`src/rtl/multicycle_controller_pkg.sv`:
```
// ============================================================================
// multicycle_controller_pkg: state encodings, opcode/funct/ALU codes, ctrl bundle
// Rev 1.0 - initial release
// ============================================================================
`default_nettype none

package multicycle_controller_pkg;

   // State encodings (4-bit, 12 states used)
   localparam logic [3:0] FETCH    = 4'd0;
   localparam logic [3:0] DECODE   = 4'd1;
   localparam logic [3:0] MEMADR   = 4'd2;
   localparam logic [3:0] MEMREAD  = 4'd3;
   localparam logic [3:0] MEMWB    = 4'd4;
   localparam logic [3:0] MEMWRITE = 4'd5;
   localparam logic [3:0] EXECUTE  = 4'd6;
   localparam logic [3:0] ALUWB    = 4'd7;
   localparam logic [3:0] BRANCH   = 4'd8;
   localparam logic [3:0] ADDIEX   = 4'd9;
   localparam logic [3:0] ADDIWB   = 4'd10;
   localparam logic [3:0] JUMP     = 4'd11;

   localparam logic [5:0] OP_RTYPE = 6'b000000;
   localparam logic [5:0] OP_LW    = 6'b100011;
   localparam logic [5:0] OP_SW    = 6'b101011;
   localparam logic [5:0] OP_BEQ   = 6'b000100;
   localparam logic [5:0] OP_ADDI  = 6'b001000;
   localparam logic [5:0] OP_J     = 6'b000010;

   localparam logic [5:0] FUNCT_ADD = 6'b100000;
   localparam logic [5:0] FUNCT_SUB = 6'b100010;
   localparam logic [5:0] FUNCT_AND = 6'b100100;
   localparam logic [5:0] FUNCT_OR  = 6'b100101;
   localparam logic [5:0] FUNCT_SLT = 6'b101010;

   localparam logic [2:0] ALU_ADD = 3'b010;
   localparam logic [2:0] ALU_SUB = 3'b110;
   localparam logic [2:0] ALU_AND = 3'b000;
   localparam logic [2:0] ALU_OR  = 3'b001;
   localparam logic [2:0] ALU_SLT = 3'b111;

   localparam logic [1:0] PCSRC_ALU    = 2'b00;
   localparam logic [1:0] PCSRC_ALUOUT = 2'b01;
   localparam logic [1:0] PCSRC_JUMP   = 2'b10;

   localparam logic [1:0] SRCB_REG  = 2'b00;
   localparam logic [1:0] SRCB_FOUR = 2'b01;
   localparam logic [1:0] SRCB_IMM  = 2'b10;
   localparam logic [1:0] SRCB_IMM4 = 2'b11;

   typedef struct packed {
      logic       mem_req;
      logic       iord;
      logic       mem_write;
      logic       ir_write;
      logic       pc_en;
      logic [1:0] pc_src;
      logic       alu_src_a;
      logic [1:0] alu_src_b;
      logic [2:0] alu_control;
      logic       reg_dst;
      logic       mem_to_reg;
      logic       reg_write;
   } ctrl_t;

endpackage

`default_nettype wire

```
`src/rtl/multicycle_controller_alu_decoder.sv`:
```
// ============================================================================
// alu_decoder: R-type Funct field to ALUControl; unknown Funct falls back to add
// Rev 1.0 - initial release
// ============================================================================
`default_nettype none

module alu_decoder
   import multicycle_controller_pkg::*;
(
   input  logic [5:0] funct,
   output logic [2:0] alu_control
);

   always_comb begin
      alu_control = ALU_ADD;
      case (funct)
         FUNCT_ADD: alu_control = ALU_ADD;
         FUNCT_SUB: alu_control = ALU_SUB;
         FUNCT_AND: alu_control = ALU_AND;
         FUNCT_OR:  alu_control = ALU_OR;
         FUNCT_SLT: alu_control = ALU_SLT;
         default:   alu_control = ALU_ADD;
      endcase
   end

endmodule

`default_nettype wire

```
`src/rtl/multicycle_controller.sv`:
```
// ============================================================================
// multicycle_controller: multicycle MIPS main control FSM with memory handshake.
// Optional retired-instruction counter enabled by macro INSTR_COUNT_EN.
// Rev 1.0 - initial release
// ============================================================================
`default_nettype none

module multicycle_controller
   import multicycle_controller_pkg::*;
#(
   parameter int CNT_WIDTH   = 32,
   parameter int STATE_WIDTH = 4
)(
   input  logic                   CLK,
   input  logic                   RST,
   input  logic [5:0]             Opcode,
   input  logic [5:0]             Funct,
   input  logic                   Zero,
   input  logic                   MemReady,
   output logic                   MemReq,
   output logic                   IorD,
   output logic                   MemWrite,
   output logic                   IRWrite,
   output logic                   PCEn,
   output logic [1:0]             PCSrc,
   output logic                   ALUSrcA,
   output logic [1:0]             ALUSrcB,
   output logic [2:0]             ALUControl,
   output logic                   RegDst,
   output logic                   MemtoReg,
   output logic                   RegWrite,
`ifdef INSTR_COUNT_EN
   output logic [CNT_WIDTH-1:0]   InstrCount,
`endif
   output logic [STATE_WIDTH-1:0] State
);

   logic [STATE_WIDTH-1:0] state;
   logic [STATE_WIDTH-1:0] next_state;
   logic [2:0]             funct_alu;
   ctrl_t                  ctrl;

   alu_decoder u_alu_decoder (
      .funct       (Funct),
      .alu_control (funct_alu)
   );

   // State register
   always_ff @(posedge CLK) begin
      if (!RST) begin
         state <= FETCH;
      end else begin
         state <= next_state;
      end
   end

   // Next-state logic
   always_comb begin
      next_state = FETCH;
      case (state)
         FETCH:    next_state = MemReady ? DECODE : FETCH;
         DECODE: begin
            case (Opcode)
               OP_LW,
               OP_SW:    next_state = MEMADR;
               OP_RTYPE: next_state = EXECUTE;
               OP_BEQ:   next_state = BRANCH;
               OP_ADDI:  next_state = ADDIEX;
               OP_J:     next_state = JUMP;
               default:  next_state = FETCH;
            endcase
         end
         MEMADR:   next_state = (Opcode == OP_SW) ? MEMWRITE : MEMREAD;
         MEMREAD:  next_state = MemReady ? MEMWB : MEMREAD;
         MEMWB:    next_state = FETCH;
         MEMWRITE: next_state = MemReady ? FETCH : MEMWRITE;
         EXECUTE:  next_state = ALUWB;
         ALUWB:    next_state = FETCH;
         BRANCH:   next_state = FETCH;
         ADDIEX:   next_state = ADDIWB;
         ADDIWB:   next_state = FETCH;
         JUMP:     next_state = FETCH;
         default:  next_state = FETCH;
      endcase
   end

   // Output decode; only FETCH (MemReady) and BRANCH (Zero) look beyond State
   always_comb begin
      ctrl = '0;
      case (state)
         FETCH: begin
            ctrl.mem_req     = 1'b1;
            ctrl.alu_src_b   = SRCB_FOUR;
            ctrl.alu_control = ALU_ADD;
            ctrl.pc_src      = PCSRC_ALU;
            ctrl.ir_write    = MemReady;
            ctrl.pc_en       = MemReady;
         end
         DECODE: begin
            ctrl.alu_src_b   = SRCB_IMM4;
            ctrl.alu_control = ALU_ADD;
         end
         MEMADR: begin
            ctrl.alu_src_a   = 1'b1;
            ctrl.alu_src_b   = SRCB_IMM;
            ctrl.alu_control = ALU_ADD;
         end
         MEMREAD: begin
            ctrl.mem_req = 1'b1;
            ctrl.iord    = 1'b1;
         end
         MEMWB: begin
            ctrl.mem_to_reg = 1'b1;
            ctrl.reg_write  = 1'b1;
         end
         MEMWRITE: begin
            ctrl.mem_req   = 1'b1;
            ctrl.iord      = 1'b1;
            ctrl.mem_write = 1'b1;
         end
         EXECUTE: begin
            ctrl.alu_src_a   = 1'b1;
            ctrl.alu_src_b   = SRCB_REG;
            ctrl.alu_control = funct_alu;
         end
         ALUWB: begin
            ctrl.reg_dst   = 1'b1;
            ctrl.reg_write = 1'b1;
         end
         BRANCH: begin
            ctrl.alu_src_a   = 1'b1;
            ctrl.alu_src_b   = SRCB_REG;
            ctrl.alu_control = ALU_SUB;
            ctrl.pc_src      = PCSRC_ALUOUT;
            ctrl.pc_en       = Zero;
         end
         ADDIEX: begin
            ctrl.alu_src_a   = 1'b1;
            ctrl.alu_src_b   = SRCB_IMM;
            ctrl.alu_control = ALU_ADD;
         end
         ADDIWB: begin
            ctrl.reg_write = 1'b1;
         end
         JUMP: begin
            ctrl.pc_src = PCSRC_JUMP;
            ctrl.pc_en  = 1'b1;
         end
         default: ctrl = '0;
      endcase
      if (!RST) begin
         ctrl = '0;
      end
   end

   assign MemReq     = ctrl.mem_req;
   assign IorD       = ctrl.iord;
   assign MemWrite   = ctrl.mem_write;
   assign IRWrite    = ctrl.ir_write;
   assign PCEn       = ctrl.pc_en;
   assign PCSrc      = ctrl.pc_src;
   assign ALUSrcA    = ctrl.alu_src_a;
   assign ALUSrcB    = ctrl.alu_src_b;
   assign ALUControl = ctrl.alu_control;
   assign RegDst     = ctrl.reg_dst;
   assign MemtoReg   = ctrl.mem_to_reg;
   assign RegWrite   = ctrl.reg_write;
   assign State      = RST ? state : '0;

`ifdef INSTR_COUNT_EN
   logic [CNT_WIDTH-1:0] count;

   // An instruction retires on every edge that re-enters FETCH
   always_ff @(posedge CLK) begin
      if (!RST) begin
         count <= '0;
      end else if ((next_state == FETCH) && (state != FETCH)) begin
         count <= count + CNT_WIDTH'(1);
      end
   end

   assign InstrCount = RST ? count : '0;
`endif

endmodule

`default_nettype wire

```
`config.mk`:
```
export PLATFORM = asap7
export DESIGN_NAME = multicycle_controller
export DESIGN_NICKNAME = d
export VERILOG_FILES = /design/src/rtl/multicycle_controller_pkg.sv /design/src/rtl/multicycle_controller_alu_decoder.sv /design/src/rtl/multicycle_controller.sv
export SDC_FILE = /design/constraint.sdc
export NUM_CORES = 1
export LEC_CHECK = 0
export BUFFER_PORTS_ARGS = -buffer_cell BUFx2_ASAP7_75t_R
export CORE_MARGIN = 2
export CORE_UTILIZATION = 42
export CORNER = BC
export DETAILED_ROUTE_END_ITERATION = 16
export PLACE_DENSITY_LB_ADDON = 0.15
export RECOVER_POWER = 25
export SKIP_LAST_GASP = 1
export SYNTH_ARGS = -nofsm -noshare
export SYNTH_HDL_FRONTEND = slang
export SYNTH_SLANG_ARGS = --single-unit
```
`constraint.sdc`:
```
# times in ps, capacitances in fF
create_clock -name CLK -period 147 [get_ports CLK]
set_input_delay 14.7 -clock CLK [delete_from_list [all_inputs] [get_ports CLK]]
set_output_delay 14.7 -clock CLK [all_outputs]
set_load 2 [all_outputs]
```
==> results of run 1 <==
==> critical path, stage by stage (launching register included) <==
cell and delay [ps]:
DFFHQNx2_ASAP7_75t_R 49, BUFx6f_ASAP7_75t_R 17, AND3x1_ASAP7_75t_R 20, AND3x1_ASAP7_75t_R 23, AO221x1_ASAP7_75t_R 19, BUFx3_ASAP7_75t_R 14
==> cell usage in the layout (no fill, tap or decap), types with 2 or more instances in the layout <==
cell / count
INVx1_ASAP7_75t_R: 10
AND3x4_ASAP7_75t_R: 2
AO221x1_ASAP7_75t_R: 2
AND5x1_ASAP7_75t_R: 3
OR4x1_ASAP7_75t_R: 3
OA211x2_ASAP7_75t_R: 4
INVx3_ASAP7_75t_R: 2
BUFx2_ASAP7_75t_R: 23
OR3x1_ASAP7_75t_R: 3
BUFx6f_ASAP7_75t_R: 11
AND2x2_ASAP7_75t_R: 7
OA21x2_ASAP7_75t_R: 6
AND2x4_ASAP7_75t_R: 6
NOR2x1_ASAP7_75t_R: 4
AO21x1_ASAP7_75t_R: 11
AND3x1_ASAP7_75t_R: 12
DFFHQNx2_ASAP7_75t_R: 3
BUFx3_ASAP7_75t_R: 40
==> power groups by stage <==
stage / clock, mW / combinational (mW) / sequential [mW]
floorplan: 0 / 0.0727 / 0.0482
global placement: 0 / 0.111 / 0.0510
detailed placement: 0 / 0.112 / 0.0510
CTS: 0.0460 / 0.129 / 0.0499
global route: 0.0491 / 0.149 / 0.0504
finish: 0.0466 / 0.145 / 0.0503
==> layer usage <==
| metal | track usage | up-vias |
|---|---|---|
| M5 | 0.0246 | 0 |
| M4 | 0.0174 | 22 |
| M2 | 0.0970 | 618 |
| M7 | 0 | - |
| M3 | 0.0972 | 75 |
| M1 | - | 480 |
| M6 | 0 | 0 |
==> timing repair <==
| item | in CTS | in global routing |
|---|---|---|
| pin swaps | 9 | 12 |
| cloned | 1 | 0 |
| resized for setup | 25 | 18 |
| hold endpoints to repair | 0 | 0 |
| setup endpoints to repair | 22 | 21 |
| setup buffers | 10 | 9 |
==> cells by family after synthesis <==
group                     share of synthesized area
DFF                                           0.123
AOI/OAI and AO/OA                             0.271
xor gates and xnor gates                     0.0337
buffers and inverters                         0.123
and+or+nand+nor                               0.450
==> cell type report <==
type	count	area (um^2)	area share
sequential	4	1.21	0.0692
clock buffer	3	0.219	0.0125
inverter	13	0.656	0.0375
tap	34	0.991	0.0567
multi-input combinational	73	7.77	0.445
timing repair inverter	1	0.0729	0.00417
timing repair buffer	71	6.56	0.375
==> how the worst max path moves through the flow <==
stage | start | slack [ps] | depth (start not counted) | endpoint
6_report | state[2]$_SDFF_PN0_ | -37 | 5 | PCEn
5_1_grt | state[2]$_SDFF_PN0_ | -41 | 5 | PCEn
4_1_cts | state[2]$_SDFF_PN0_ | -34 | 6 | RegWrite
3_5_place_dp | state[2]$_SDFF_PN0_ | -14 | 6 | RegWrite
3_3_place_gp | state[2]$_SDFF_PN0_ | -14 | 6 | RegWrite
2_1_floorplan | state[0]$_SDFF_PN0_ | -4 | 6 | state[1]$_SDFF_PN0_
==> reports/results.md, run 1 <==
| Group | Result | This run |
| --- | --- | --- |
| detailed routing | M3 wire length | 159 um |
| detailed routing | DRC | 0 |
| clock network | Buffer depth of the longest clock path | 2 |
| synth | Library cell with the highest instance count after synthesis | AND3x1_ASAP7_75t_R |
| synth | Post-synthesis instance area | 9.52 um^2 |
| placed design | Sum of net half-perimeters after detailed placement | 242 um |
| detailed routing | M4 Routed Length | 36 um |
| clock network | Sink count of the clock tree | 4 |
| pwr | Overall power consumption | 242 uW |
| detailed routing | Detail-routed net length per standard cell | 1.71 um |
| clock network | Clock tree from TritonCTS | built |
| timing | Hold_ws | 14.5 ps |
| critical path | Crit-path max FO | 4 |
| critical path | Arrival time at the worst endpoint | 169 ps |
| detailed routing | Number of DRC violations after detailed-routing iteration 0 | 40 |
| cells and area | Count of fill cells added during filler insertion | 113 |
| synth | Fraction of post-synthesis cell area in the top cell type by area | 0.129 |
| critical path | Worst Reg2Reg Path Length in Cells | 8 |
| detailed routing | TritonRoute pass-1 iters | 4 |
| clock network | H-tree depth | 1 |
| critical path | Worst r2r dst | state[2]$_SDFF_PN0_ |
| synth | Async SR Flop Fraction | 0 |
| pwr | Power density of the placed cells | 13,800 nW/um^2 |
| placed design | Worst setup slack after placement | -14.1 ps |
| detailed routing | Detailed-routing wirelength on M2 | 120 um |
| run status | Violated checks | setup timing |
| synth | YS warnings | 1 |
| run status | Run status | complete, but fails checks |
| floorplan | Die Wd | 8.76 um |
| critical path | Type of the worst setup path | flip-flop to primary output |
| flow run | Max-capacitance violation count | 0 |
| cells and area | Most flop-heavy register | state |
| min path | Hold Crit Depth | 2 |
| floorplan | Core ar. | 21.6 um^2 |
| timing | Max Fclk | 5430 MHz |
| clock network | Clock buffer count from CTS | 3 |
| critical path | Worst setup slack for register-to-register paths | -21 ps |
| cells and area | Final #Nets | 183 |
| timing | Worst Setup Slack, final | -37.1 ps |
| critical path | Startpoint of the lowest-slack register-to-register path | state[1]$_SDFF_PN0_ |
| synth | Number of synthesized register bits | 4 |
| synth | Most common flop cell mapped by yosys | DFFHQNx1_ASAP7_75t_R |
| timing | Worst-case headroom to the max-slew limit | 0.906 |
| synth | Post-Syn Nets | 112 |
| timing | Final hold violation count | 0 |
| global routing | GRT Residual Overflow | 0 |
| pwr | Clk pwr share | 0.193 |
| critical path | Critical path startpoint category | flip-flop |
| timing | Worst Tran Pin Value | 29.9 ps |
| synth | Mean post-synth cell area | 0.0992 um^2 |
| detailed routing | Mean number of vias per cell | 6.01 |
| global routing | Total GRT Usage | 0.0486 |
| pwr | Leakage power | 15.4 nW |
| timing | Final critical-path share of the clock period | 1.25 |
| global routing | Vias in the first global route | 1,118 |
| detailed routing | Via count of the routed design | 1,195 |
| clock network | Clk Latency, worst-skew pair | 26 ps |
| global routing | Maximum number of pins on one net before global-route repair | 13 |
| min path | Hold endpoint | state[3]$_SDFF_PN0_ |
| cells and area | Finished layout cell area | 17.5 um^2 |
| synth | Dominant cells by area after synthesis | AND3x1_ASAP7_75t_R (13%), DFFHQNx1_ASAP7_75t_R (12%), AND2x2_ASAP7_75t_R (11%), AO21x1_ASAP7_75t_R (10%), OA21x2_ASAP7_75t_R (6.4%) |
| floorplan | Number of rows created at floorplan | 17 |
| critical path | Worst endpoint required time | 132 ps |
| detailed routing | Top layer in use | M5 |
| floorplan | Full die area | 76.8 um^2 |
| synth | Portion of the post-synthesis area used by sequential elements | 0.123 |
| global routing | Wire length of the first global-routing pass | 505 um |
| pwr | P_int | 159 uW |
| timing | Final setup vio count | 21 |
| timing | Unrepaired setup endpoints after global routing | yes |
| detailed routing | Antenna-violating nets left | 0 |
| timing | Final total negative setup slack | -443 ps |
| cells and area | Fin util | 0.811 |
| synth | Distinct cell type count after synthesis | 26 |
| floorplan | Starting density of the core | 0.442 |
| pwr | Largest voltage drop on the vdd net | 4.42 mV |
| cells and area | Area Growth Syn to Fin | 83.6% |
| timing | Min cycle time layout | 184 ps |
| synth | Post-synthesis cell count | 96 |
| pwr | Switching part of the total power | 0.341 |
| cells and area | Largest registers ranked by flip-flop count | state (4) |
| critical path | Sort of element at the end of the critical path | primary output |
| timing | Count of pins over their slew limit | 0 |
| floorplan | Die Ht | 8.76 um |
| min path | Startpoint of the most critical hold path | RST |
| pwr | Sequential group share of total power | 0.208 |
| timing | Max Clock Skew | 1.07 ps |
| clock network | Clock transition time at the flip-flop clock pins of the worst setup and hold paths | 9 ps |
| placed design | Post-Place Cells | 177 |
| min path | Hold Crit Class | input port to flip-flop |
| floorplan | Boundary Pins | 36 |
| placed design | Gp weighted congestion | 0.524 |
| placed design | Number of I/O port buffers | 35 |
| cells and area | Ratio of cells with drive above 1 in the final layout | 0.673 |
| cells and area | Max reg flops | 4 |
| synth | Commonest cells in the synthesized netlist | AND3x1_ASAP7_75t_R (14), AND2x2_ASAP7_75t_R (12), AO21x1_ASAP7_75t_R (11), INVx1_ASAP7_75t_R (11), OA21x2_ASAP7_75t_R (6) |
| clock network | Library cell used as clock root buffer | BUFx2_ASAP7_75t_R |
| cells and area | Number of cells in the finished layout apart from fillers | 199 |
| pwr | Net load switching power | 82.5 uW |
| synth | Cell accounting for the most synthesized area | AND3x1_ASAP7_75t_R |
| clock network | Count of hold-fix buffers inserted at cts | 0 |
| cells and area | Number of diodes added for antenna fixing | 0 |
| detailed routing | Sum of routed wire length over all layers | 341 um |
| pwr | Comb power frac | 0.599 |
| placed design | Area of placed instances | 14.3 um^2 |
Power figures use the tool's default switching activity.
==> run 2: changes to the inputs <==
--- a/config.mk
+++ b/config.mk
@@ -6,8 +6,10 @@
 export NUM_CORES = 1
 export LEC_CHECK = 0
 export BUFFER_PORTS_ARGS = -buffer_cell BUFx2_ASAP7_75t_R
+export CELL_PAD_IN_SITES_DETAIL_PLACEMENT = 0
+export CELL_PAD_IN_SITES_GLOBAL_PLACEMENT = 1
 export CORE_MARGIN = 2
-export CORE_UTILIZATION = 42
+export CORE_UTILIZATION = 30
 export CORNER = BC
 export DETAILED_ROUTE_END_ITERATION = 16
 export PLACE_DENSITY_LB_ADDON = 0.15
==> reports/results.md, run 2 (synthesized netlist as in run 1, its figures left out) <==
| Group | Result | This run | vs previous |
| --- | --- | --- | --- |
| run status | Run status | complete, but fails checks |  |
| run status | Violated checks | setup timing |  |
| clock network | Clock transition time at the flip-flop clock pins of the worst setup and hold paths | 7 ps | -2 ps |
| cells and area | Leading cell type in the layout, fill and taps excluded | BUFx3_ASAP7_75t_R |  |
| detailed routing | Sum of routed wire length over all layers | 319 um | -6.5% |
| cells and area | Largest registers ranked by flip-flop count | state (4) |  |
| pwr | Leakage power | 14.7 nW | -4.5% |
| cells and area | Max reg flops | 4 | unchanged |
| timing | Final hold violation count | 0 | unchanged |
| cells and area | Number of diodes added for antenna fixing | 0 | unchanged |
| critical path | Arrival time at the worst endpoint | 167 ps | -3 ps |
| cells and area | Area Growth Syn to Fin | 82.4% |  |
| clock network | Clk Latency, worst-skew pair | 25 ps | about the same |
| timing | Hold_ws | 25.9 ps | +11.3 ps |
| floorplan | Core ar. | 30.0 um^2 | +39% |
| critical path | Sort of element at the end of the critical path | primary output |  |
| floorplan | Number of rows created at floorplan | 20 | +3 |
| clock network | H-tree depth | 1 | unchanged |
| placed design | Gp weighted congestion | 0.499 | -4.7% |
| detailed routing | Antenna-violating nets left | 0 | unchanged |
| floorplan | Die Ht | 9.63 um | +10% |
| critical path | Ordered list of cells on the worst path | BUFx3 > INVx3 > AND2x4 > AND3x1 > AO21x1 > AO21x1 > BUFx3 |  |
| flow run | Max-capacitance violation count | 0 | unchanged |
| cells and area | Leading cell types in the layout, fill and taps excluded | BUFx3_ASAP7_75t_R (34), BUFx2_ASAP7_75t_R (21), BUFx6f_ASAP7_75t_R (13), AND3x1_ASAP7_75t_R (12), AO21x1_ASAP7_75t_R (11) |  |
| global routing | Total GRT Usage | 0.0421 | -0.00646 |
| critical path | Type of the worst setup path | flip-flop to primary output |  |
| critical path | Critical path startpoint category | flip-flop |  |
| cells and area | Ratio of cells with drive above 1 in the final layout | 0.648 | -0.0249 |
| timing | Unrepaired setup endpoints after global routing | yes |  |
| min path | Hold Crit Class | input port to flip-flop |  |
| timing | Worst-case headroom to the max-slew limit | 0.898 | -0.00892 |
| pwr | Largest voltage drop on the vdd net | 4.20 mV | -5.0% |
| pwr | Power density of the placed cells | 13,300 nW/um^2 | -4.1% |
| cells and area | Final #Nets | 177 | -3.3% |
| global routing | GRT Residual Overflow | 0 | unchanged |
| pwr | Overall power consumption | 230 uW | -4.8% |
| placed design | Worst setup slack after placement | -14.3 ps | -0.199 ps |
| placed design | Number of I/O port buffers | 35 | unchanged |
| critical path | Slowest Stage Delay on Critical Path | 43 ps | -6 ps |
| critical path | Worst endpoint required time | 132 ps | about the same |
| timing | Max Fclk | 5520 MHz | +1.5% |
| cells and area | Count of fill cells added during filler insertion | 167 | +48% |
| detailed routing | Mean number of vias per cell | 5.64 | -6.1% |
| cells and area | Most flop-heavy register | state |  |
| detailed routing | Number of DRC violations after detailed-routing iteration 0 | 34 | -15% |
| floorplan | Starting density of the core | 0.317 | -0.125 |
| timing | Max Clock Skew | 0.769 ps | -0.305 ps |
| global routing | Maximum number of pins on one net before global-route repair | 11 | -2 |
| clock network | Sink count of the clock tree | 4 | unchanged |
| global routing | Wire length of the first global-routing pass | 508 um | +0.59% |
| timing | Worst Setup Slack, final | -34.3 ps | +2.78 ps |
| clock network | Clock buffer count from CTS | 3 | unchanged |
| detailed routing | TritonRoute pass-1 iters | 4 | unchanged |
| cells and area | Finished layout cell area | 17.4 um^2 | -0.67% |
| floorplan | Boundary Pins | 36 | unchanged |
| detailed routing | DRC | 0 | unchanged |
| clock network | Library cell used as clock root buffer | BUFx2_ASAP7_75t_R |  |
| critical path | Crit-path max FO | 4 | unchanged |
| timing | Final total negative setup slack | -407 ps | +35.7 ps |
| critical path | Max stage delay cell, worst path | DFFHQNx1_ASAP7_75t_R |  |
| global routing | Vias in the first global route | 1,096 | -2.0% |
| timing | Worst Tran Pin Value | 32.8 ps | +2.86 ps |
| clock network | Clock tree from TritonCTS | built |  |
| detailed routing | Detail-routed net length per standard cell | 1.60 um | -6.5% |
| timing | Final setup vio count | 22 | +4.8% |
| floorplan | Full die area | 92.8 um^2 | +21% |
| timing | Count of pins over their slew limit | 0 | unchanged |
| floorplan | Die Wd | 9.63 um | +10% |
| clock network | Buffer depth of the longest clock path | 2 | unchanged |
| detailed routing | Via count of the routed design | 1,122 | -6.1% |
| timing | Final critical-path share of the clock period | 1.23 | -0.0189 |
| timing | Min cycle time layout | 181 ps | -2.78 ps |
| placed design | Area of placed instances | 14.4 um^2 | +0.41% |
| placed design | Sum of net half-perimeters after detailed placement | 259 um | +6.9% |
==> run 2: critical path: cells and delay by family, from the launching register on <==
kind	cells	cell delay, ps
AND/OR/NAND/NOR	2	33
buffers and inverters	3	39
flip-flops	1	43
AO/OA/AOI/OAI	2	25
==> run 2: through the flow <==
stage | util | cells
after floorplan | - | 96
after global placement | 0.479 | 181
after detailed placement | 0.479 | 181
after CTS | 0.549 | 193
after global routing | 0.578 | 199
final | 0.578 | 199
==> run 2: metal layers <==
layer | share of wire | up-vias | wire [um] | GRT usage
M6 | 0 | 0 | 0 | 0
M3 | 0.49 | 67 | 155 | 0.0902
M1 | - | 468 | - | -
M7 | 0 | - | 0 | 0
M5 | 0.072 | 0 | 23 | 0.0172
M4 | 0.11 | 21 | 35 | 0.0210
M2 | 0.33 | 566 | 105 | 0.0758
==> run 2: final cells by class <==
cell class | count | area, um^2 | area share
multi-input combinational | 73 | 7.89 | 0.454
clock buffer | 3 | 0.219 | 0.0126
tap | 40 | 1.17 | 0.0672
timing repair buffer | 66 | 6.30 | 0.363
sequential | 4 | 1.17 | 0.0672
inverter | 13 | 0.627 | 0.0361
==> run 2: worst paths after layout <==
kind	start	end	slack (ps)	depth (start not counted)
worst min register to register	state[3]$_SDFF_PN0_	state[0]$_SDFF_PN0_	68	2
worst min-delay path	RST	state[3]$_SDFF_PN0_	26	3
worst max-delay path	state[2]$_SDFF_PN0_	RegWrite	-34	7
worst max register to register	state[2]$_SDFF_PN0_	state[1]$_SDFF_PN0_	-19	7
==> run 2: what timing repair did <==
| action | 4_1_cts | 5_1_grt |
|---|---|---|
| setup buffers | 9 | 6 |
| gates resized for setup | 32 | 9 |
| hold endpoints to repair | 0 | 0 |
| endpoints found under the setup margin | 21 | 21 |
| pin swaps | 15 | 8 |
| hold buffers | 0 | 0 |
==> run 2: power by group <==
group / total [mW] / switching [mW] / internal, mW / leakage, nW
clock: 0.0433 / 0.0165 / 0.0268 / 0.130
sequential: 0.0486 / 0.00296 / 0.0457 / 0.654
combinational: 0.138 / 0.0571 / 0.0810 / 13.9
